The PDK used here is ASAP7 with modified .lib files: the timing, capacitance and power values were changed, while the .lef, .gds and wire RC files are unchanged. All results below are for the modified .lib, and differ from what the original PDK gives.

$ cat config.mk
export PLATFORM = asap7
export DESIGN_NAME = gbc_mbc1_responder
export DESIGN_NICKNAME = d
export VERILOG_FILES = /design/src/rtl/gbc_mbc1_responder.sv
export SDC_FILE = /design/constraint.sdc
export NUM_CORES = 1
export LEC_CHECK = 0
export BUFFER_PORTS_ARGS = -buffer_cell BUFx4_ASAP7_75t_R
export CAP_MARGIN = 20
export CORE_MARGIN = 1
export CORE_UTILIZATION = 48
export CORNER = WC
export CTS_CLUSTER_DIAMETER = 50
export DETAILED_ROUTE_END_ITERATION = 10
export PLACE_DENSITY_LB_ADDON = 0.3
export REMOVE_ABC_BUFFERS = 1
export SYNTH_ARGS = -nofsm -noshare
export SYNTH_HDL_FRONTEND = slang
export SYNTH_SLANG_ARGS = --single-unit
export WC_NLDM_LIB_FILES = /design/modified/asap7sc7p5t_AO_RVT_SS_nldm_211120.lib /design/modified/asap7sc7p5t_INVBUF_RVT_SS_nldm_220122.lib /design/modified/asap7sc7p5t_OA_RVT_SS_nldm_211120.lib /design/modified/asap7sc7p5t_SIMPLE_RVT_SS_nldm_211120.lib /design/modified/asap7sc7p5t_SEQ_RVT_SS_nldm_220123.lib
$ cat constraint.sdc
# times in ps, capacitances in fF
create_clock -name Clk -period 300 [get_ports Clk]
set_input_delay 60 -clock Clk [delete_from_list [all_inputs] [get_ports Clk]]
set_output_delay 60 -clock Clk [all_outputs]
set_load 1 [all_outputs]
$ cat src/rtl/gbc_mbc1_responder.sv
// gbc_mbc1_responder: MBC1 cartridge responder that decodes CPU bus accesses and
// bridges ROM/external-RAM traffic onto a byte-wide valid/ready backing-store port.
module gbc_mbc1_responder #(
    parameter int RomAddressWidth = 21,
    parameter int RamAddressWidth = 15
) (
    input  logic        Clk,
    input  logic        Reset,
    input  logic        BusAccess,
    input  logic        BusWrite,
    input  logic [15:0] BusAddress,
    input  logic [7:0]  BusDataIn,
    output logic [7:0]  BusDataOut,
    output logic        BusReady,
    output logic        BusDataReady,
    output logic        MemAccess,
    output logic        MemWrite,
    output logic [21:0] MemAddress,
    output logic [7:0]  MemDataOut,
    input  logic [7:0]  MemDataIn,
    input  logic        MemReady,
    input  logic        MemDataReady
);
    localparam logic [21:0] RomMaskFull = (22'd1 << RomAddressWidth) - 22'd1;
    localparam logic [21:0] RamMaskFull = (22'd1 << RamAddressWidth) - 22'd1;
    localparam logic [20:0] RomMask = RomMaskFull[20:0];
    localparam logic [20:0] RamMask = RamMaskFull[20:0];
    typedef enum logic [1:0] {Idle, Issue, WaitData, Respond} state_t;
    state_t state, stateNext;
    logic ramEn, ramEnNext, mode, modeNext;
    logic [4:0] bank1, bank1Next, bank1Eff;
    logic [1:0] bank2, bank2Next, upperBank;
    logic [7:0] busDataOutNext, memDataOutNext;
    logic busDataReadyNext, memAccessNext, memWriteNext;
    logic [21:0] memAddressNext;
    logic [20:0] romOffset, ramOffset;
    logic isRom, ramOk;
    assign isRom = ~BusAddress[15];
    assign ramOk = (BusAddress[15:13] == 3'b101) && ramEn && (RamAddressWidth > 0);
    assign bank1Eff = (bank1 == 5'd0) ? 5'd1 : bank1;
    assign upperBank = mode ? bank2 : 2'b00;
    assign romOffset = (BusAddress[14] ? {bank2, bank1Eff, BusAddress[13:0]}
                                       : {upperBank, 5'b0, BusAddress[13:0]}) & RomMask;
    assign ramOffset = {6'b0, upperBank, BusAddress[12:0]} & RamMask;
    // Reset gates BusReady directly so the bus sees "busy" for the whole reset window.
    assign BusReady = (state == Idle) && !Reset;
    always_comb begin
        stateNext = state;
        ramEnNext = ramEn;
        bank1Next = bank1;
        bank2Next = bank2;
        modeNext = mode;
        busDataOutNext = BusDataOut;
        busDataReadyNext = 1'b0;
        memAccessNext = MemAccess;
        memWriteNext = MemWrite;
        memAddressNext = MemAddress;
        memDataOutNext = MemDataOut;
        case (state)
            Idle: if (BusAccess) begin
                if (isRom && BusWrite) begin
                    ramEnNext = (BusAddress[14:13] == 2'd0) ? (BusDataIn[3:0] == 4'hA) : ramEn;
                    bank1Next = (BusAddress[14:13] == 2'd1) ? BusDataIn[4:0] : bank1;
                    bank2Next = (BusAddress[14:13] == 2'd2) ? BusDataIn[1:0] : bank2;
                    modeNext = (BusAddress[14:13] == 2'd3) ? BusDataIn[0] : mode;
                    stateNext = Respond;
                end else if (isRom || ramOk) begin
                    memAccessNext = 1'b1;
                    memWriteNext = BusWrite;
                    memAddressNext = isRom ? {1'b0, romOffset} : {1'b1, ramOffset};
                    memDataOutNext = BusDataIn;
                    stateNext = Issue;
                end else begin
                    busDataOutNext = BusWrite ? BusDataOut : 8'hFF;
                    busDataReadyNext = !BusWrite;
                    stateNext = Respond;
                end
            end
            Issue: if (MemReady) begin
                memAccessNext = 1'b0;
                stateNext = MemWrite ? Respond : WaitData;
            end
            WaitData: if (MemDataReady) begin
                busDataOutNext = MemDataIn;
                busDataReadyNext = 1'b1;
                stateNext = Respond;
            end
            Respond: stateNext = Idle;
            default: stateNext = Idle;
        endcase
    end
    always_ff @(posedge Clk) begin
        if (Reset) begin
            state <= Idle;
            ramEn <= 1'b0;
            bank1 <= 5'd0;
            bank2 <= 2'd0;
            mode <= 1'b0;
            BusDataOut <= 8'hFF;
            BusDataReady <= 1'b0;
            MemAccess <= 1'b0;
            MemWrite <= 1'b0;
            MemAddress <= 22'd0;
            MemDataOut <= 8'd0;
        end else begin
            state <= stateNext;
            ramEn <= ramEnNext;
            bank1 <= bank1Next;
            bank2 <= bank2Next;
            mode <= modeNext;
            BusDataOut <= busDataOutNext;
            BusDataReady <= busDataReadyNext;
            MemAccess <= memAccessNext;
            MemWrite <= memWriteNext;
            MemAddress <= memAddressNext;
            MemDataOut <= memDataOutNext;
        end
    end
endmodule
$ cat asap7_excerpts/config.mk
# Some lines of asap7/config.mk
# A value set with ?= is a default, which the design's own settings replace.
export DONT_USE_CELLS          = *x1p*_ASAP7* *xp*_ASAP7*
export DONT_USE_CELLS          += SDF* ICG*
export MIN_ROUTING_LAYER       ?= M2
export MIN_CLK_ROUTING_LAYER   ?= M4
export MAX_ROUTING_LAYER       ?= M7
$ cat asap7_excerpts/tech.lef
# Some lines of asap7/lef/asap7_tech_1x_201209.lef
LAYER M2
  TYPE ROUTING ;
  DIRECTION HORIZONTAL ;
  WIDTH 0.018 ;
  PITCH 0.045 0.036 ;
END M2
LAYER M3
  TYPE ROUTING ;
  DIRECTION VERTICAL ;
  PITCH 0.036 ;
  WIDTH 0.018 ;
END M3
LAYER M4
  TYPE ROUTING ;
  DIRECTION HORIZONTAL ;
  PITCH 0.048 ;
  WIDTH 0.024 ;
END M4
LAYER M5
  TYPE ROUTING ;
  DIRECTION VERTICAL ;
  PITCH 0.048 ;
  WIDTH 0.024 ;
END M5
LAYER M6
  TYPE ROUTING ;
  DIRECTION HORIZONTAL ;
  PITCH 0.064 ;
  WIDTH 0.032 ;
END M6
LAYER M7
  TYPE ROUTING ;
  DIRECTION VERTICAL ;
  PITCH 0.064 ;
  WIDTH 0.032 ;
  TYPE ROUTING ;
  DIRECTION VERTICAL ;
END M7
# Some lines of asap7/lef/asap7sc7p5t_28_R_1x_220121a.lef
SITE asap7sc7p5t
  CLASS CORE ;
  SIZE 0.054 BY 0.270 ;
END asap7sc7p5t
$ cat asap7_excerpts/setRC.tcl
# Some lines of asap7/setRC.tcl
# kohm/um and fF/um, for estimates until the routed wires are extracted.
set_layer_rc -layer M2 -resistance 4.62311E-02 -capacitance 1.84542E-01
set_layer_rc -layer M3 -resistance 3.63251E-02 -capacitance 1.53955E-01
set_layer_rc -layer M4 -resistance 2.03083E-02 -capacitance 1.89434E-01
set_layer_rc -layer M5 -resistance 1.93005E-02 -capacitance 1.71593E-01
set_layer_rc -layer M6 -resistance 1.18619E-02 -capacitance 1.76146E-01
set_layer_rc -layer M7 -resistance 1.25311E-02 -capacitance 1.47030E-01
set_wire_rc -signal -resistance 3.23151E-02 -capacitance 1.73323E-01
set_wire_rc -clock -resistance 5.13971E-02 -capacitance 1.44549E-01
$ cat asap7_excerpts/modified/cells.lib
/* Modified .lib (not the original ASAP7 values) */
/* An excerpt, not the whole library; the values are the modified ones that the flow read. Cells:
   for some kinds of gate, the type with the most total area after synthesis of the first run. It
   also covers part of the worst setup path after layout of the first run. Some of that path's arcs
   have their delay table, with only the index points near the path's slews and loads. Further
   tables are examples, with their first few index points only. Units and nominal conditions, the
   same in each file, are given once. Other cells, attributes and tables are omitted. */
/* /design/modified/asap7sc7p5t_AO_RVT_SS_nldm_211120.lib (modified) */
library (asap7sc7p5t_AO_RVT_SS_nldm_211120) {
  delay_model : table_lookup;
  capacitive_load_unit (1,ff);
  leakage_power_unit : "1pW";
  time_unit : "1ps";
  voltage_unit : "1V";
  input_threshold_pct_fall : 50;
  input_threshold_pct_rise : 50;
  nom_voltage : 0.63;
  output_threshold_pct_fall : 50;
  output_threshold_pct_rise : 50;
  slew_lower_threshold_pct_fall : 10;
  slew_lower_threshold_pct_rise : 10;
  slew_upper_threshold_pct_fall : 90;
  slew_upper_threshold_pct_rise : 90;
  lu_table_template (delay_template_7x7_x1) {
    variable_1 : input_net_transition;
    variable_2 : total_output_net_capacitance;
  }
  cell (AO21x1_ASAP7_75t_R) {
    area : 0.08748;
    leakage_power () {
      value : 1994.46;
    }
    pin (Y) {
      direction : output;
      function : "(A1 * A2) + (B)";
      max_capacitance : 46.08;
      timing () {
        related_pin : "A1";
        timing_sense : positive_unate;
        timing_type : combinational;
        cell_rise (delay_template_7x7_x1) {
          index_1 ("5, 10");
          index_2 ("0.72, 1.44");
          values ( \
            "22.3227, 27.0728", \
            "23.465, 28.2179" \
          );
        }
      }
    }
    pin (A1) {
      direction : input;
      capacitance : 0.524796;
    }
    pin (A2) {
      direction : input;
      capacitance : 0.538817;
    }
    pin (B) {
      direction : input;
      capacitance : 0.539724;
    }
  }
}
/* /design/modified/asap7sc7p5t_INVBUF_RVT_SS_nldm_220122.lib (modified) */
library (asap7sc7p5t_INVBUF_RVT_SS_nldm_211120) {
  lu_table_template (delay_template_7x7_x1) {
    variable_1 : input_net_transition;
    variable_2 : total_output_net_capacitance;
  }
  power_lut_template (power_template_7x7_x1) {
    variable_1 : input_transition_time;
    variable_2 : total_output_net_capacitance;
  }
  cell (BUFx3_ASAP7_75t_R) {
    area : 0.08748;
    pin (Y) {
      direction : output;
      function : "A";
      max_capacitance : 92.16;
      timing () {
        related_pin : "A";
        timing_sense : positive_unate;
        timing_type : combinational;
        cell_rise (delay_template_7x7_x1) {
          index_1 ("40, 80");
          index_2 ("1.44, 2.88, 5.76");
          values ( \
            "30.1253, 33.4868, 39.4184", \
            "38.7599, 42.26, 48.3484" \
          );
        }
      }
    }
    pin (A) {
      direction : input;
      capacitance : 0.658232;
    }
  }
  cell (BUFx4f_ASAP7_75t_R) {
    area : 0.11664;
    pin (Y) {
      direction : output;
      function : "A";
      max_capacitance : 184.32;
      timing () {
        related_pin : "A";
        timing_sense : positive_unate;
        timing_type : combinational;
        cell_rise (delay_template_7x7_x1) {
          index_1 ("20, 40");
          index_2 ("2.88, 5.76, 11.52");
          values ( \
            "25.5956, 30.2612, 38.7898", \
            "31.5454, 36.2103, 44.7299" \
          );
        }
      }
    }
    pin (A) {
      direction : input;
      capacitance : 1.06245;
    }
  }
  cell (BUFx6f_ASAP7_75t_R) {
    area : 0.1458;
    leakage_power () {
      value : 5205.09;
    }
    pin (Y) {
      direction : output;
      function : "A";
      max_capacitance : 184.32;
    }
    pin (A) {
      direction : input;
      capacitance : 1.25355;
    }
  }
  cell (INVx1_ASAP7_75t_R) {
    area : 0.04374;
    leakage_power () {
      value : 990.021;
    }
    pin (Y) {
      direction : output;
      function : "!A";
      max_capacitance : 46.08;
      timing () {
        related_pin : "A";
        timing_sense : negative_unate;
        timing_type : combinational;
        cell_rise (delay_template_7x7_x1) {
          index_1 ("5, 10, 20");
          index_2 ("0.72, 1.44, 2.88");
          values ( \
            "7.05458, 10.3825, 16.9539", \
            "8.3109, 11.6618, 18.2407", \
            "10.7991, 14.2204, 20.8141" \
          );
        }
      }
      internal_power () {
        related_pin : "A";
        rise_power (power_template_7x7_x1) {
          index_1 ("5, 10");
          index_2 ("0.72, 1.44, 2.88");
          values ( \
            "0.093002, 0.0944377, 0.0954584", \
            "0.0903435, 0.0923899, 0.093593" \
          );
        }
      }
    }
    pin (A) {
      direction : input;
      capacitance : 0.677156;
    }
  }
}
/* /design/modified/asap7sc7p5t_OA_RVT_SS_nldm_211120.lib (modified) */
library (asap7sc7p5t_OA_RVT_SS_nldm_211120) {
  lu_table_template (delay_template_7x7_x1) {
    variable_1 : input_net_transition;
    variable_2 : total_output_net_capacitance;
  }
  power_lut_template (power_template_7x7_x1) {
    variable_1 : input_transition_time;
    variable_2 : total_output_net_capacitance;
  }
  cell (OA211x2_ASAP7_75t_R) {
    area : 0.11664;
    leakage_power () {
      value : 2020.25;
    }
    pin (Y) {
      direction : output;
      function : "(A1 * B * C) + (A2 * B * C)";
      max_capacitance : 92.16;
      timing () {
        related_pin : "A1";
        timing_sense : positive_unate;
        timing_type : combinational;
        cell_rise (delay_template_7x7_x1) {
          index_1 ("5, 10, 20");
          index_2 ("1.44, 2.88, 5.76");
          values ( \
            "38.2122, 44.802, 55.8327", \
            "39.6136, 46.1872, 57.2312", \
            "42.6045, 49.1973, 60.2221" \
          );
        }
      }
      internal_power () {
        related_pin : "C";
        when : "(!A1 * A2 * B)";
        rise_power (power_template_7x7_x1) {
          index_1 ("5, 10");
          index_2 ("1.44, 2.88");
          values ( \
            "0.0894065, 0.0917495", \
            "0.0889861, 0.0913359" \
          );
        }
      }
    }
    pin (A1) {
      direction : input;
      capacitance : 0.49777;
    }
    pin (A2) {
      direction : input;
      capacitance : 0.529543;
    }
    pin (B) {
      direction : input;
      capacitance : 0.401436;
    }
    pin (C) {
      direction : input;
      capacitance : 0.412672;
    }
  }
}
/* /design/modified/asap7sc7p5t_SIMPLE_RVT_SS_nldm_211120.lib (modified) */
library (asap7sc7p5t_SIMPLE_RVT_SS_nldm_211120) {
  lu_table_template (delay_template_7x7_x1) {
    variable_1 : input_net_transition;
    variable_2 : total_output_net_capacitance;
  }
  cell (AND3x1_ASAP7_75t_R) {
    area : 0.08748;
    pin (Y) {
      direction : output;
      function : "(A * B * C)";
      max_capacitance : 46.08;
      timing () {
        related_pin : "A";
        timing_sense : positive_unate;
        timing_type : combinational;
        cell_rise (delay_template_7x7_x1) {
          index_1 ("5, 10, 20, 40");
          index_2 ("0.72, 1.44");
          values ( \
            "29.1267, 34.4253", \
            "30.2261, 35.4935", \
            "32.7463, 38.0291", \
            "38.0206, 43.2868" \
          );
        }
      }
    }
    pin (A) {
      direction : input;
      capacitance : 0.515748;
    }
    pin (B) {
      direction : input;
      capacitance : 0.480465;
    }
    pin (C) {
      direction : input;
      capacitance : 0.479722;
    }
  }
  cell (AND5x1_ASAP7_75t_R) {
    area : 0.11664;
    leakage_power () {
      value : 1027.79;
    }
    pin (Y) {
      direction : output;
      function : "(A * B * C * D * E)";
      max_capacitance : 368.64;
    }
    pin (A) {
      direction : input;
      capacitance : 0.452163;
    }
    pin (B) {
      direction : input;
      capacitance : 0.407101;
    }
    pin (C) {
      direction : input;
      capacitance : 0.405856;
    }
    pin (D) {
      direction : input;
      capacitance : 0.405586;
    }
    pin (E) {
      direction : input;
      capacitance : 0.441324;
    }
  }
  cell (NAND2x1_ASAP7_75t_R) {
    area : 0.08748;
    leakage_power () {
      value : 1040.3;
    }
    pin (Y) {
      direction : output;
      function : "(!A) + (!B)";
      max_capacitance : 46.08;
      timing () {
        related_pin : "A";
        timing_sense : negative_unate;
        timing_type : combinational;
        cell_rise (delay_template_7x7_x1) {
          index_1 ("5, 10, 20");
          index_2 ("0.72, 1.44, 2.88");
          values ( \
            "12.077, 15.9064, 23.4039", \
            "13.4035, 17.2658, 24.7945", \
            "16.2578, 20.0966, 27.6255" \
          );
        }
      }
    }
    pin (A) {
      direction : input;
      capacitance : 1.06363;
    }
    pin (B) {
      direction : input;
      capacitance : 1.06311;
    }
  }
  cell (NOR2x1_ASAP7_75t_R) {
    area : 0.08748;
    leakage_power () {
      value : 1163.18;
    }
    pin (Y) {
      direction : output;
      function : "(!A * !B)";
      max_capacitance : 46.08;
      timing () {
        related_pin : "A";
        timing_sense : negative_unate;
        timing_type : combinational;
        cell_rise (delay_template_7x7_x1) {
          index_1 ("5, 10, 20");
          index_2 ("0.72, 1.44, 2.88");
          values ( \
            "11.7135, 15.6196, 23.3465", \
            "13.0845, 17.0196, 24.7782", \
            "15.4578, 19.4223, 27.2282" \
          );
        }
      }
    }
    pin (A) {
      direction : input;
      capacitance : 0.799174;
    }
    pin (B) {
      direction : input;
      capacitance : 0.812306;
    }
  }
  cell (OR4x1_ASAP7_75t_R) {
    area : 0.10206;
    leakage_power () {
      value : 857.348;
    }
    pin (Y) {
      direction : output;
      function : "(A) + (B) + (C) + (D)";
      max_capacitance : 46.08;
      timing () {
        related_pin : "A";
        timing_sense : positive_unate;
        timing_type : combinational;
        cell_rise (delay_template_7x7_x1) {
          index_1 ("5, 10, 20");
          index_2 ("0.72, 1.44, 2.88");
          values ( \
            "13.5332, 16.959, 23.5221", \
            "14.8488, 18.2752, 24.8741", \
            "17.331, 20.7646, 27.2871" \
          );
        }
      }
    }
    pin (A) {
      direction : input;
      capacitance : 0.703565;
    }
    pin (B) {
      direction : input;
      capacitance : 0.647548;
    }
    pin (C) {
      direction : input;
      capacitance : 0.642433;
    }
    pin (D) {
      direction : input;
      capacitance : 0.666681;
    }
  }
}
/* /design/modified/asap7sc7p5t_SEQ_RVT_SS_nldm_220123.lib (modified) */
library (asap7sc7p5t_SEQ_RVT_SS_nldm_220123) {
  lu_table_template (delay_template_7x7) {
    variable_1 : input_net_transition;
    variable_2 : total_output_net_capacitance;
  }
  power_lut_template (passive_power_template_7x1) {
    variable_1 : input_transition_time;
  }
  cell (DFFHQNx1_ASAP7_75t_R) {
    area : 0.2916;
    leakage_power () {
      value : 2676;
    }
    pin (QN) {
      direction : output;
      function : "IQN";
      max_capacitance : 46.08;
      timing () {
        related_pin : "CLK";
        timing_sense : non_unate;
        timing_type : rising_edge;
        cell_rise (delay_template_7x7) {
          index_1 ("40, 80");
          index_2 ("1.44, 2.88");
          values ( \
            "78.1528, 89.1642", \
            "87.2694, 98.2837" \
          );
        }
      }
    }
    pin (CLK) {
      direction : input;
      capacitance : 0.451104;
      internal_power () {
        when : "(!D * !QN)";
        fall_power (passive_power_template_7x1) {
          index_1 ("5, 10, 20");
          values ( \
            "0.370068, 0.368343, 0.364984" \
          );
        }
      }
    }
    pin (D) {
      direction : input;
      capacitance : 0.529973;
    }
    ff (IQN,IQNN) {
      clocked_on : "CLK";
      next_state : "!D";
    }
  }
}
(results with the modified .lib)
== Word level (Yosys, flattened, before mapping) ==
Index checks and enable logic that the tools add are counted.
Word-level totals
  register bits after elaboration: 52
  input port bits: 38
  output and inout bits: 42
Cells by class
  equal/unequal tests: 15
  mux-type cells: 27
  bitwise gates (word level): 2
  reductions and logical operators: 19
Operators with widths (number)
  8-bit two-way mux: 5
  22-bit two-way mux: 1
  21-bit two-way mux: 1
  4-bit AND reduction: 5
  8-bit one-hot mux with 2 select lines: 1
  2-bit two-way mux: 6
  2-bit != test (second input constant): 6
  1-bit two-way mux: 9
  2-bit equality test (second input constant): 4
  2-bit one-hot mux with 4 select lines: 1
  6-bit AND reduction: 1
  5-bit logical NOT: 1
  5-bit two-way mux: 1
  5-bit AND reduction: 1
  2-bit by 1-bit equality test with 1-bit output (second input constant): 2
  4-bit equality test (second input constant): 1
  2-bit logical NOT: 2
  1-bit one-hot mux with 2 select lines: 2
  2-bit nonzero test: 2
  3-bit equality test (second input constant): 1
  1-bit logical AND: 3
  3-bit AND reduction: 1
  1-bit logical NOT: 2
  2-bit by 1-bit != test with 1-bit output (second input constant): 1
  2 further kinds: 3

== Longest topological paths before layout ==
Gate-level depths: netlist of the first run.
  word-level depth: 7
  mapped depth: 6

== Worst setup path before layout of the first run ==
OpenSTA, ideal clock, no wires.
  kind: register to register
  start: register state[0]
  end: register bank1[1]
  library setup time: 25.6 ps
  data arrival time: 271.0 ps
  path slack: 3.4 ps
  stages on the path, launching flop included: 7
  buffers on the path: 2
  cells stage by stage: DFFHQNx1 > BUFx4f > NAND3x2 > OR5x2 > BUFx3 > NAND2x1 > OA211x2
Between the ends
  cells in the longest elaborated chain, start to end: 2
RTL lines
  start, declared: RTL line 29  | state_t state, stateNext;
  start signal, assigned: RTL line 94  | state <= Idle;
  start signal, assigned: RTL line 106  | state <= stateNext;
  2-bit logical NOT: RTL line 59  | case (state)
  4-bit AND reduction (no source line)
  end signal, assigned: RTL line 108  | bank1 <= bank1Next;
  end, declared: RTL line 31  | logic [4:0] bank1, bank1Next, bank1Eff;
No other way between the ends.
A chain may end at the register's enable or synchronous reset.

== Final worst setup path of the first run ==
  start: register state[0]
  end: output port BusReady
Between the ends
  cells in the longest elaborated chain, start to end: 2
RTL lines
  2-bit logical NOT: RTL line 46  | assign BusReady = (state == Idle) && !Reset;
  1-bit logical AND: RTL line 46
  end, declared: RTL line 14  | output logic BusReady,
No other way between the ends.

== The excerpt's cells in the synthesized netlist of the first run ==
Instances and area
  DFFHQNx1: number 52, area of all instances 15.163 µm²
  OA211x2: number 34, area of all instances 3.966 µm²
  INVx1: number 54, area of all instances 2.362 µm²
  OR4x1: number 18, area of all instances 1.837 µm²
  AO21x1: number 16, area of all instances 1.400 µm²
  NOR2x1: number 12, area of all instances 1.050 µm²
  BUFx6f: number 7, area of all instances 1.021 µm²
  NAND2x1: number 9, area of all instances 0.787 µm²
  AND5x1: number 5, area of all instances 0.583 µm²
  AND3x1: number 4, area of all instances 0.350 µm²
  BUFx3: number 4, area of all instances 0.350 µm²
  BUFx4f: number 2, area of all instances 0.233 µm²
  types not in the excerpt (27): number 63, area of all instances 8.004 µm²
  all cells: number 280, area of all instances 37.106 µm²

== Slew, load and delay along the final worst setup path of the first run ==
Loads are pin plus wire capacitance. Wire resistance can move a delay away from a plain table lookup.
Start of the path
  kind: register to output
  launch clock arrival: 79.3 ps
Arc by arc
  DFFHQNx1: pins CLK->QN, edges rise->rise, input wire delay 0.0 ps, input slew 69.6 ps, fanout 3, output load 2.20 fF, arc delay 90.6 ps
  BUFx3: pins A->Y, edges rise->rise, input wire delay 0.2 ps, input slew 44.1 ps, fanout 2, output load 2.10 fF, arc delay 32.5 ps
  AND3x1: pins A->Y, edges rise->rise, input wire delay 0.1 ps, input slew 15.6 ps, fanout 1, output load 1.33 fF, arc delay 36.0 ps
  BUFx4f: pins A->Y, edges rise->rise, input wire delay 0.2 ps, input slew 25.7 ps, fanout 1, output load 1.14 fF, arc delay 24.5 ps
End of the path
  data arrival time: 263.5 ps
  data required time: 240.0 ps
  path slack: -23.5 ps

(results with the modified .lib)
==> results of run 1 <==
==> cell type report <==
class | count | area share
clock buffer | 6 | 0.0109
clock inverter | 2 | 0.00323
inverter | 56 | 0.0502
multi-input combinational | 152 | 0.354
sequential | 52 | 0.306
tap | 64 | 0.0376
timing repair buffer | 114 | 0.239
==> layer usage <==
| metal | up-vias | GRT usage | routed length (um) |
|---|---|---|---|
| M7 | - | 0 | 0 |
| M6 | 0 | 0 | 0 |
| M5 | 0 | 0.0237 | 36 |
| M4 | 40 | 0.0421 | 102 |
| M3 | 204 | 0.162 | 375 |
| M2 | 1531 | 0.177 | 304 |
| M1 | 1191 | - | - |
==> state kept, by name, indices dropped and copies added (netlist names) <==
signal and flops:
MemAddress 22, bank2 2, MemAccess 1, ramEn 1, bank1 5, BusDataOut 8
MemDataOut 8, BusDataReady 1, state 2, MemWrite 1, mode 1
==> kinds of logic after synthesis <==
group | share of synthesized area
and+or+nand+nor | 0.225
buffers and inverters | 0.129
DFF | 0.409
AOI/OAI and AO/OA | 0.237
==> cell usage in the layout (no fill, tap or decap), types with 2 or more instances in the layout <==
cell	Yosys	final
AOI221x1	2	2
OR2x2	9	9
NOR2x1	12	12
BUFx3	4	5
AND4x1	3	3
OR4x1	18	18
AND5x1	5	5
AND3x1	4	4
AOI211x1	2	2
BUFx2	8	24
OR5x1	2	3
BUFx4	0	78
AO221x1	7	7
DFFHQNx1	52	52
OR4x2	4	4
INVx1	54	53
BUFx6f	7	8
BUFx12f	0	3
AO21x1	16	16
OA21x2	3	3
AND3x4	1	2
OA31x2	2	2
NAND2x1	9	9
OA211x2	34	34
INVx2	2	3
OR3x1	2	2
AND2x4	2	3
AO31x2	2	2
==> worst paths after layout <==
check	end	slack [ps]	depth (start not counted)
worst max-delay path	BusReady	-23	3
worst min-delay path	state[0]	7	2
worst max register to register	bank1[2]	-19	6
worst min register to register	MemAddress[21]	81	1
==> cell usage after synthesis, drive strengths merged <==
master	count	share of area
INV	56	0.067
DFFHQN	52	0.41
OA211	34	0.11
BUF	22	0.062
OR4	22	0.062
AO21	17	0.040
NOR2	12	0.028
NAND2	9	0.021
OR2	9	0.021
AO221	7	0.028
AND3	6	0.018
AND5	6	0.024
AND4	4	0.011
AND2	3	0.010
OA21	3	0.0083
OR3	3	0.0075
OR5	3	0.0098
AO31	2	0.013
AOI211	2	0.0094
AOI221	2	0.011
OA31	2	0.012
AO32	1	0.0031
NAND3	1	0.0079
NOR3	1	0.0043
OA221	1	0.0063
==> worst max-delay path: cells and delay by family (launching register included) <==
family        cells  cell delay, ps
flops             1              91
buf+inv           2              57
simple gates      1              36
==> power by group through the flow <==
stage	clock, W	combinational [W]	sequential (W)
after floorplan	0	0.0000356	0.000153
after global routing	0.0000853	0.0000972	0.000147
after CTS	0.0000810	0.0000830	0.000146
after detailed placement	0	0.0000797	0.000152
final	0.0000804	0.0000932	0.000146
after global placement	0	0.0000794	0.000152
==> repair_timing <==
action	CTS	global route
pin swaps	4	28
resized for setup	3	13
setup buffers	2	5
setup endpoints to repair	6	43
hold endpoints to repair	0	0
cloned	1	4
==> per-stage QoR <==
stage	instance area (um2)	instances	total power, W	util
floorplan	34.8	258	0.000189	-
global placement	47.0	426	0.000231	0.622
detailed placement	47.0	426	0.000231	0.622
CTS	48.1	437	0.000310	0.637
global route	49.6	446	0.000329	0.656
finish	49.6	446	0.000320	0.656
==> results.py, run 1 <==
metrics = {
    "outcome": {
        "status": "complete, but fails checks",
        "violations": "negative setup slack",
    },
    "global_routing": {
        "grt_remaining_overflow": 0,
        "grt_pass1_vias": 2819,
        "grt_pass1_wl_mm": 1.25,
        "grt_start_max_net_pins": 26,
        "grt_util_all_layers": 0.0829,
    },
    "setup_path": {
        "path_class": "flip-flop to output pin",
        "slowest_delay_ps": 91,
        "crit_path_end_kind": "output pin",
        "arrival_ps": 263,
        "critPathLaunchType": "flip-flop",
        "cpMaxStageDelayCell": "DFFHQNx1",
        "worstPathCellList": "BUFx3 -> AND3x1 -> BUFx4f",
        "r2r-start": "state[0]",
        "cp_max_fo": 3,
        "crit_start": "state[0]",
        "cp.required_ps": 240,
    },
    "yosys": {
        "synthCells": 280,
        "avgSynthCellArea_um2": 0.133,
        "yosysSeqAreaShare": 0.409,
        "ys_seq_elements": 52,
        "ys_types": 39,
        "yosys_warnings": 1,
        "syn_area_um2": 37.1,
    },
    "power_and_ir_drop": {
        "leakage_nw": 664,
        "power_density_nw_per_um2": 6440,
        "p_int_w": 0.000219,
        "p_seq_frac": 0.457,
        "power_frac_comb": 0.292,
        "power.switching_w": 0.000100,
        "p_clk_frac": 0.251,
        "ir_drop_uv": 2120,
        "sw_frac_of_total": 0.313,
    },
    "timing": {
        "worst_slew_pin_slew_ps": 93.0,
        "maxSlewViolCount": 0,
        "setup_ws_ps": -23.5,
        "hold_viol": 0,
        "setup_viol_count_final": 40,
        "slew_headroom": 0.709,
        "fin_crit_sh": 1.08,
        "rsz0062_at_grt": "yes",
        "worst_clock_skew_ps": 9.27,
        "fin_tns_setup_ps": -456,
        "clock.fmax_mhz": 3090,
        "layout_min_cycle_time_ps": 323,
        "whs_ps": 7.35,
    },
    "placed_design": {
        "port_buffers": 79,
        "place.gp.congestion": 0.559,
        "hpwlAfterDp_um": 575,
        "place_ws_ps": 0.170,
    },
    "finish": {
        "final_layout_size_suffix_gt1_frac": 0.503,
        "n_fill_cell": 413,
        "syn_to_final_growth_pct": 33.7,
        "seq_area_um2": 15.2,
        "num-nets-final": 419,
        "diodes": 0,
        "multi_input_area_um2": 17.5,
    },
    "drt": {
        "ant_nets": 0,
        "wirelength_um": 818,
        "firstDrtPassIters": 4,
        "vias": 2966,
        "wl_per_cell_um": 1.83,
        "vias_per_cell": 6.65,
        "drc": 0,
        "drtIter0Drc": 88,
    },
    "floorplanning": {
        "pin_count": 80,
        "die-area_um2": 116,
        "die_x_um": 10.8,
        "fp.dieH_um": 10.8,
        "num_rows": 32,
        "core_um2": 75.6,
        "start_util": 0.491,
    },
    "worst_hold_path": {
        "min_from": "Reset",
        "holdCritPathClass": "input pin to flip-flop",
    },
    "clock_network": {
        "ctsHoldBuffers": 0,
        "clock_sink_count": 52,
        "clockRootBuffer": "BUFx2",
        "htree_levels": 2,
        "cts_buffer_depth": 2,
        "clkTransAtPathRegs_ps": 70,
        "clk_latency_ps": 79,
        "cts_tree": "built",
        "cts_made_buffers": 5,
    },
    "flow_run": {
        "max-cap-violations": 0,
    },
}
No activity file was read; power rests on OpenSTA's default activity.
==> inputs of run 2 (changes only) <==
- GPL_TIMING_DRIVEN: not set -> 0
(results with the modified .lib)
==> run 2 against run 1 <==
Effect of this change:
- the flow still finishes with violations (negative setup slack)
- sequential share of layout area grew 0.059 points
- via count grew 2.1%
- largest cell class unchanged
- routed wire length grew 9.7%
- highest routed layer unchanged
- combinational power shrank 2.8%
- worst setup slack gained 11 ps
==> results.py, run 2 (synthesis results as in run 1) <==
metrics = {
    "worst_hold_path": {
        "holdCritPathClass": "input pin to flip-flop",
    },
    "setup_path": {
        "crit_path_end_kind": "output pin",
        "reg2reg_to": "bank1[2]",
        "cpMaxStageDelayCell": "DFFHQNx2",
        "path_class": "flip-flop to output pin",
        "slowest_delay_ps": 104,
        "arrival_ps": 252,
        "reg2reg_slack_ps": -10,
        "r2r-start": "state[0]",
        "critPathLaunchType": "flip-flop",
        "endpoint": "BusReady",
        "cp_max_fo": 6,
        "crit_start": "state[0]",
        "worstPathCellList": "AND3x1 -> BUFx4f",
        "cp.required_ps": 240,
        "r2r_cells": 5,
    },
    "power_and_ir_drop": {
        "sw_frac_of_total": 0.323,
        "power_density_nw_per_um2": 6530,
        "leakage_nw": 651,
        "p_clk_frac": 0.265,
        "power_frac_comb": 0.280,
        "ir_drop_uv": 2420,
        "power.switching_w": 0.000105,
        "p_int_w": 0.000219,
        "p_seq_frac": 0.455,
        "p_total_w": 0.000324,
    },
    "timing": {
        "layout_min_cycle_time_ps": 312,
        "worst_clock_skew_ps": 8.05,
        "clock.fmax_mhz": 3200,
        "hold_viol": 0,
        "rsz0062_at_grt": "yes",
        "slew_headroom": 0.721,
        "fin_tns_setup_ps": -112,
        "maxSlewViolCount": 0,
        "worst_slew_pin_slew_ps": 89.3,
        "setup_viol_count_final": 14,
        "setup_ws_ps": -12.5,
        "fin_crit_sh": 1.04,
    },
    "drt": {
        "vias": 3029,
        "ant_nets": 0,
        "wirelength_um": 897,
        "drc": 0,
        "firstDrtPassIters": 4,
        "vias_per_cell": 6.88,
        "drtIter0Drc": 96,
        "wl_per_cell_um": 2.04,
    },
    "clock_network": {
        "clock_sink_count": 52,
        "cts_tree": "built",
        "clockRootBuffer": "BUFx2",
        "htree_levels": 2,
        "cts_made_buffers": 5,
        "clkTransAtPathRegs_ps": 68,
        "cts_buffer_depth": 2,
        "clk_latency_ps": 80,
    },
    "global_routing": {
        "grt_pass1_wl_mm": 1.39,
        "grt_remaining_overflow": 0,
        "grt_start_max_net_pins": 36,
        "grt_util_all_layers": 0.0936,
        "grt_pass1_vias": 2903,
    },
    "floorplanning": {
        "die_x_um": 10.8,
        "fp.dieH_um": 10.8,
        "num_rows": 32,
        "pin_count": 80,
        "die-area_um2": 116,
        "core_um2": 75.6,
        "start_util": 0.491,
    },
    "placed_design": {
        "place.gp.congestion": 0.547,
        "place_ws_ps": -85.1,
        "hpwlAfterDp_um": 521,
        "port_buffers": 79,
    },
    "finish": {
        "fin_util": 0.656,
        "final_common_cell": "BUFx4",
        "largest_register_ff_count": 22,
        "syn_to_final_growth_pct": 33.7,
        "final_cell_mix": "BUFx4 (78), INVx1 (53), DFFHQNx1 (50)",
        "diodes": 0,
        "final_layout_size_suffix_gt1_frac": 0.503,
        "num-nets-final": 413,
        "largest-register": "MemAddress",
        "largestRegisters": "MemAddress (22), BusDataOut (8), MemDataOut (8)",
    },
    "outcome": {
        "violations": "negative setup slack",
        "status": "complete, but fails checks",
    },
    "flow_run": {
        "max-cap-violations": 0,
    },
}
run 2: changes by cell type in the layout (fill, tap and decap cells not counted), moves of 2 or more:
cell,before,now
BUFx12f,3,1
BUFx6f,8,6
AND3x4,2,5
DFFHQNx1,52,50
DFFHQNx2,0,2
NAND3x2,1,3
BUFx2,24,15
run 2: stage by stage:
step / std cells / instance area (um2) / hold WS (ps)
floorplan: 258 / 34.8 / 53.9
global placement: 401 / 44.7 / 80.6
detailed placement: 401 / 44.7 / 81.1
CTS: 432 / 48.3 / 22.4
global route: 440 / 49.6 / 20.2
finish: 440 / 49.6 / 23.1
run 2: worst min path at each step:
stage	from	cells past startpoint	slack, ps	to
after detailed placement	MemAddress[21]	1	81	MemAddress[21]
after global routing	MemReady	3	20	state[0]
after global placement	MemAddress[21]	1	81	MemAddress[21]
after CTS	MemReady	3	22	state[0]
final	MemReady	3	23	state[0]
after floorplan	Reset	1	54	MemAddress[13]
run 2: area by class of cell:
type	instances	area [um2]
fillers	405	26.0
multi-input cells	158	19.0
flip-flops and latches	52	15.2
repair buffers	102	10.3
inverters	56	2.51
well taps	64	1.87
clock buffers	6	0.627
clock inverters	2	0.131
run 2: critical path: cells and delay by family (launching register included):
kind                   cells  cell delay, ps
DFF                        1             104
and+or+nand+nor            1              44
buffers and inverters      1              24
run 2: power groups by stage:
stage                     registers, W  clock network [W]  logic [W]
after floorplan               0.000153                  0  0.0000356
after global placement        0.000154                  0  0.0000690
after detailed placement      0.000154                  0  0.0000694
after CTS                     0.000147          0.0000863  0.0000838
after global routing          0.000148          0.0000907  0.0000945
final                         0.000147          0.0000859  0.0000906
run 2: per-layer routing:
metal / GRT usage / up-vias / wire [um]
M1: - / 1190 / -
M2: 0.207 / 1584 / 328
M3: 0.179 / 215 / 410
M4: 0.0478 / 40 / 118
M5: 0.0256 / 0 / 39
M6: 0 / 0 / 0
M7: 0 / - / 0
run 2: repair_timing:
action / 4_1_cts / 5_1_grt
setup endpoints to repair: 52 / 50
gates cloned: 5 / 3
pin swaps: 20 / 9
endpoints found under the hold margin: 0 / 0
hold buffers: 0 / 0
setup buffers: 18 / 5
resized for setup: 10 / 7
==> inputs of run 3 (changes only) <==
- SKIP_LAST_GASP: not set -> 1
(results with the modified .lib)
==> run 3 against run 2 <==
Effect of this change:
- the flow still finishes with violations (negative setup slack)
- maximum frequency fell by 1.6%
- register-to-register slack got worse by 8 ps
- flip-flop and latch count is the same
- worst setup slack got worse by 5.0 ps
- die area unchanged
- sequential power about the same
- routed wire length up 0.22%
- critical path depth up 3
- highest routed layer unchanged
==> results.py, run 3 (synthesis results as in run 1) <==
metrics = {
    "outcome": {
        "status": "complete, but fails checks",
        "violations": "negative setup slack",
    },
    "global_routing": {
        "grt_util_all_layers": 0.0936,
        "grt_remaining_overflow": 0,
        "grt_start_max_net_pins": 36,
        "grt_pass1_wl_mm": 1.39,
        "grt_pass1_vias": 2901,
    },
    "timing": {
        "clock.fmax_mhz": 3150,
        "setup_ws_ps": -17.4,
        "worst_clock_skew_ps": 8.03,
        "hold_viol": 0,
        "whs_ps": 23.6,
        "layout_min_cycle_time_ps": 317,
        "setup_viol_count_final": 15,
        "rsz0062_at_grt": "yes",
        "worst_slew_pin_slew_ps": 90.0,
        "slew_headroom": 0.719,
        "fin_crit_sh": 1.06,
        "fin_tns_setup_ps": -147,
        "maxSlewViolCount": 0,
    },
    "clock_network": {
        "clk_latency_ps": 80,
        "clkTransAtPathRegs_ps": 67,
        "cts_tree": "built",
        "htree_levels": 2,
        "cts_made_buffers": 5,
        "cts_buffer_depth": 2,
        "ctsHoldBuffers": 0,
        "clock_sink_count": 52,
        "clockRootBuffer": "BUFx2",
    },
    "finish": {
        "final_cells": 440,
        "largestRegisters": "MemAddress (22), BusDataOut (8), MemDataOut (8)",
        "final_cell_mix": "BUFx4 (78), INVx1 (53), DFFHQNx1 (50)",
        "diodes": 0,
        "final_common_cell": "BUFx4",
        "largest-register": "MemAddress",
        "final_layout_size_suffix_gt1_frac": 0.503,
        "largest_register_ff_count": 22,
        "syn_to_final_growth_pct": 33.7,
        "num-nets-final": 413,
    },
    "floorplanning": {
        "die_x_um": 10.8,
        "fp.dieH_um": 10.8,
        "start_util": 0.491,
        "pin_count": 80,
        "die-area_um2": 116,
        "num_rows": 32,
        "core_um2": 75.6,
    },
    "drt": {
        "ant_nets": 0,
        "drtIter0Drc": 72,
        "wirelength_um": 899,
        "wl_m4_um": 112,
        "vias": 3065,
        "vias_per_cell": 6.97,
        "drc": 0,
        "firstDrtPassIters": 4,
        "wl_m2_um": 332,
        "wl_per_cell_um": 2.04,
        "m3_length_um": 416,
    },
    "setup_path": {
        "path_class": "flip-flop to flip-flop",
        "cp.required_ps": 362,
        "critPathLaunchType": "flip-flop",
        "cp_max_fo": 7,
        "crit_path_end_kind": "flip-flop",
        "arrival_ps": 380,
    },
    "power_and_ir_drop": {
        "ir_drop_uv": 2410,
        "p_total_w": 0.000323,
        "power_density_nw_per_um2": 6520,
        "leakage_nw": 651,
    },
    "placed_design": {
        "place_ws_ps": -85.1,
        "place.gp.congestion": 0.547,
        "hpwlAfterDp_um": 521,
        "dp.cells": 401,
        "port_buffers": 79,
    },
    "worst_hold_path": {
        "holdCritPathClass": "input pin to flip-flop",
    },
    "flow_run": {
        "max-cap-violations": 0,
    },
}
run 3: critical path, stage by stage, from the launching register on:
cell and delay [ps]:
DFFHQNx2 104, BUFx6f 33, NAND3x2 20, OR5x2 80
NAND2x1 21, OA211x2 40
run 3: worst paths after layout:
check	startpoint	to	slack [ps]	cells after the start
hold reg to reg	MemAddress[21]	MemAddress[21]	79	1
hold / removal	MemReady	state[0]	24	3
setup / recovery	state[0]	bank1[2]	-17	5
setup reg to reg	state[0]	bank1[2]	-17	5
run 3: routing by layer:
layer,up-vias,track usage,share of wire
M1,1190,-,-
M2,1627,0.207,0.37
M3,210,0.179,0.46
M4,38,0.0478,0.12
M5,0,0.0256,0.042
M6,0,0,0
M7,-,0,0
run 3: repair_timing:
| item | in CTS | in global routing |
|---|---|---|
| endpoints found under the setup margin | 52 | 50 |
| pin swaps | 14 | 16 |
| cloned | 5 | 3 |
| resized for setup | 10 | 6 |
| setup buffers | 18 | 5 |
run 3: report_power, final:
group	total (W)	internal, W	switching, W
Sequential	0.000147	0.000143	0.00000468
Clock	0.0000855	0.0000304	0.0000550
Combinational	0.0000906	0.0000455	0.0000445
run 3: cell type report:
cell class | count | area [um2]
tap | 64 | 1.87
clock buffer | 6 | 0.627
clock inverter | 2 | 0.131
sequential | 52 | 15.2
timing repair buffer | 102 | 10.3
fill | 407 | 26.0
multi-input combinational | 158 | 19.0
inverter | 56 | 2.51
run 3: through the flow:
| step | cell area (um2) | utilization |
|---|---|---|
| floorplan | 34.8 | - |
| global placement | 44.7 | 0.592 |
| detailed placement | 44.7 | 0.592 |
| CTS | 48.3 | 0.639 |
| global route | 49.6 | 0.656 |
| finish | 49.6 | 0.656 |
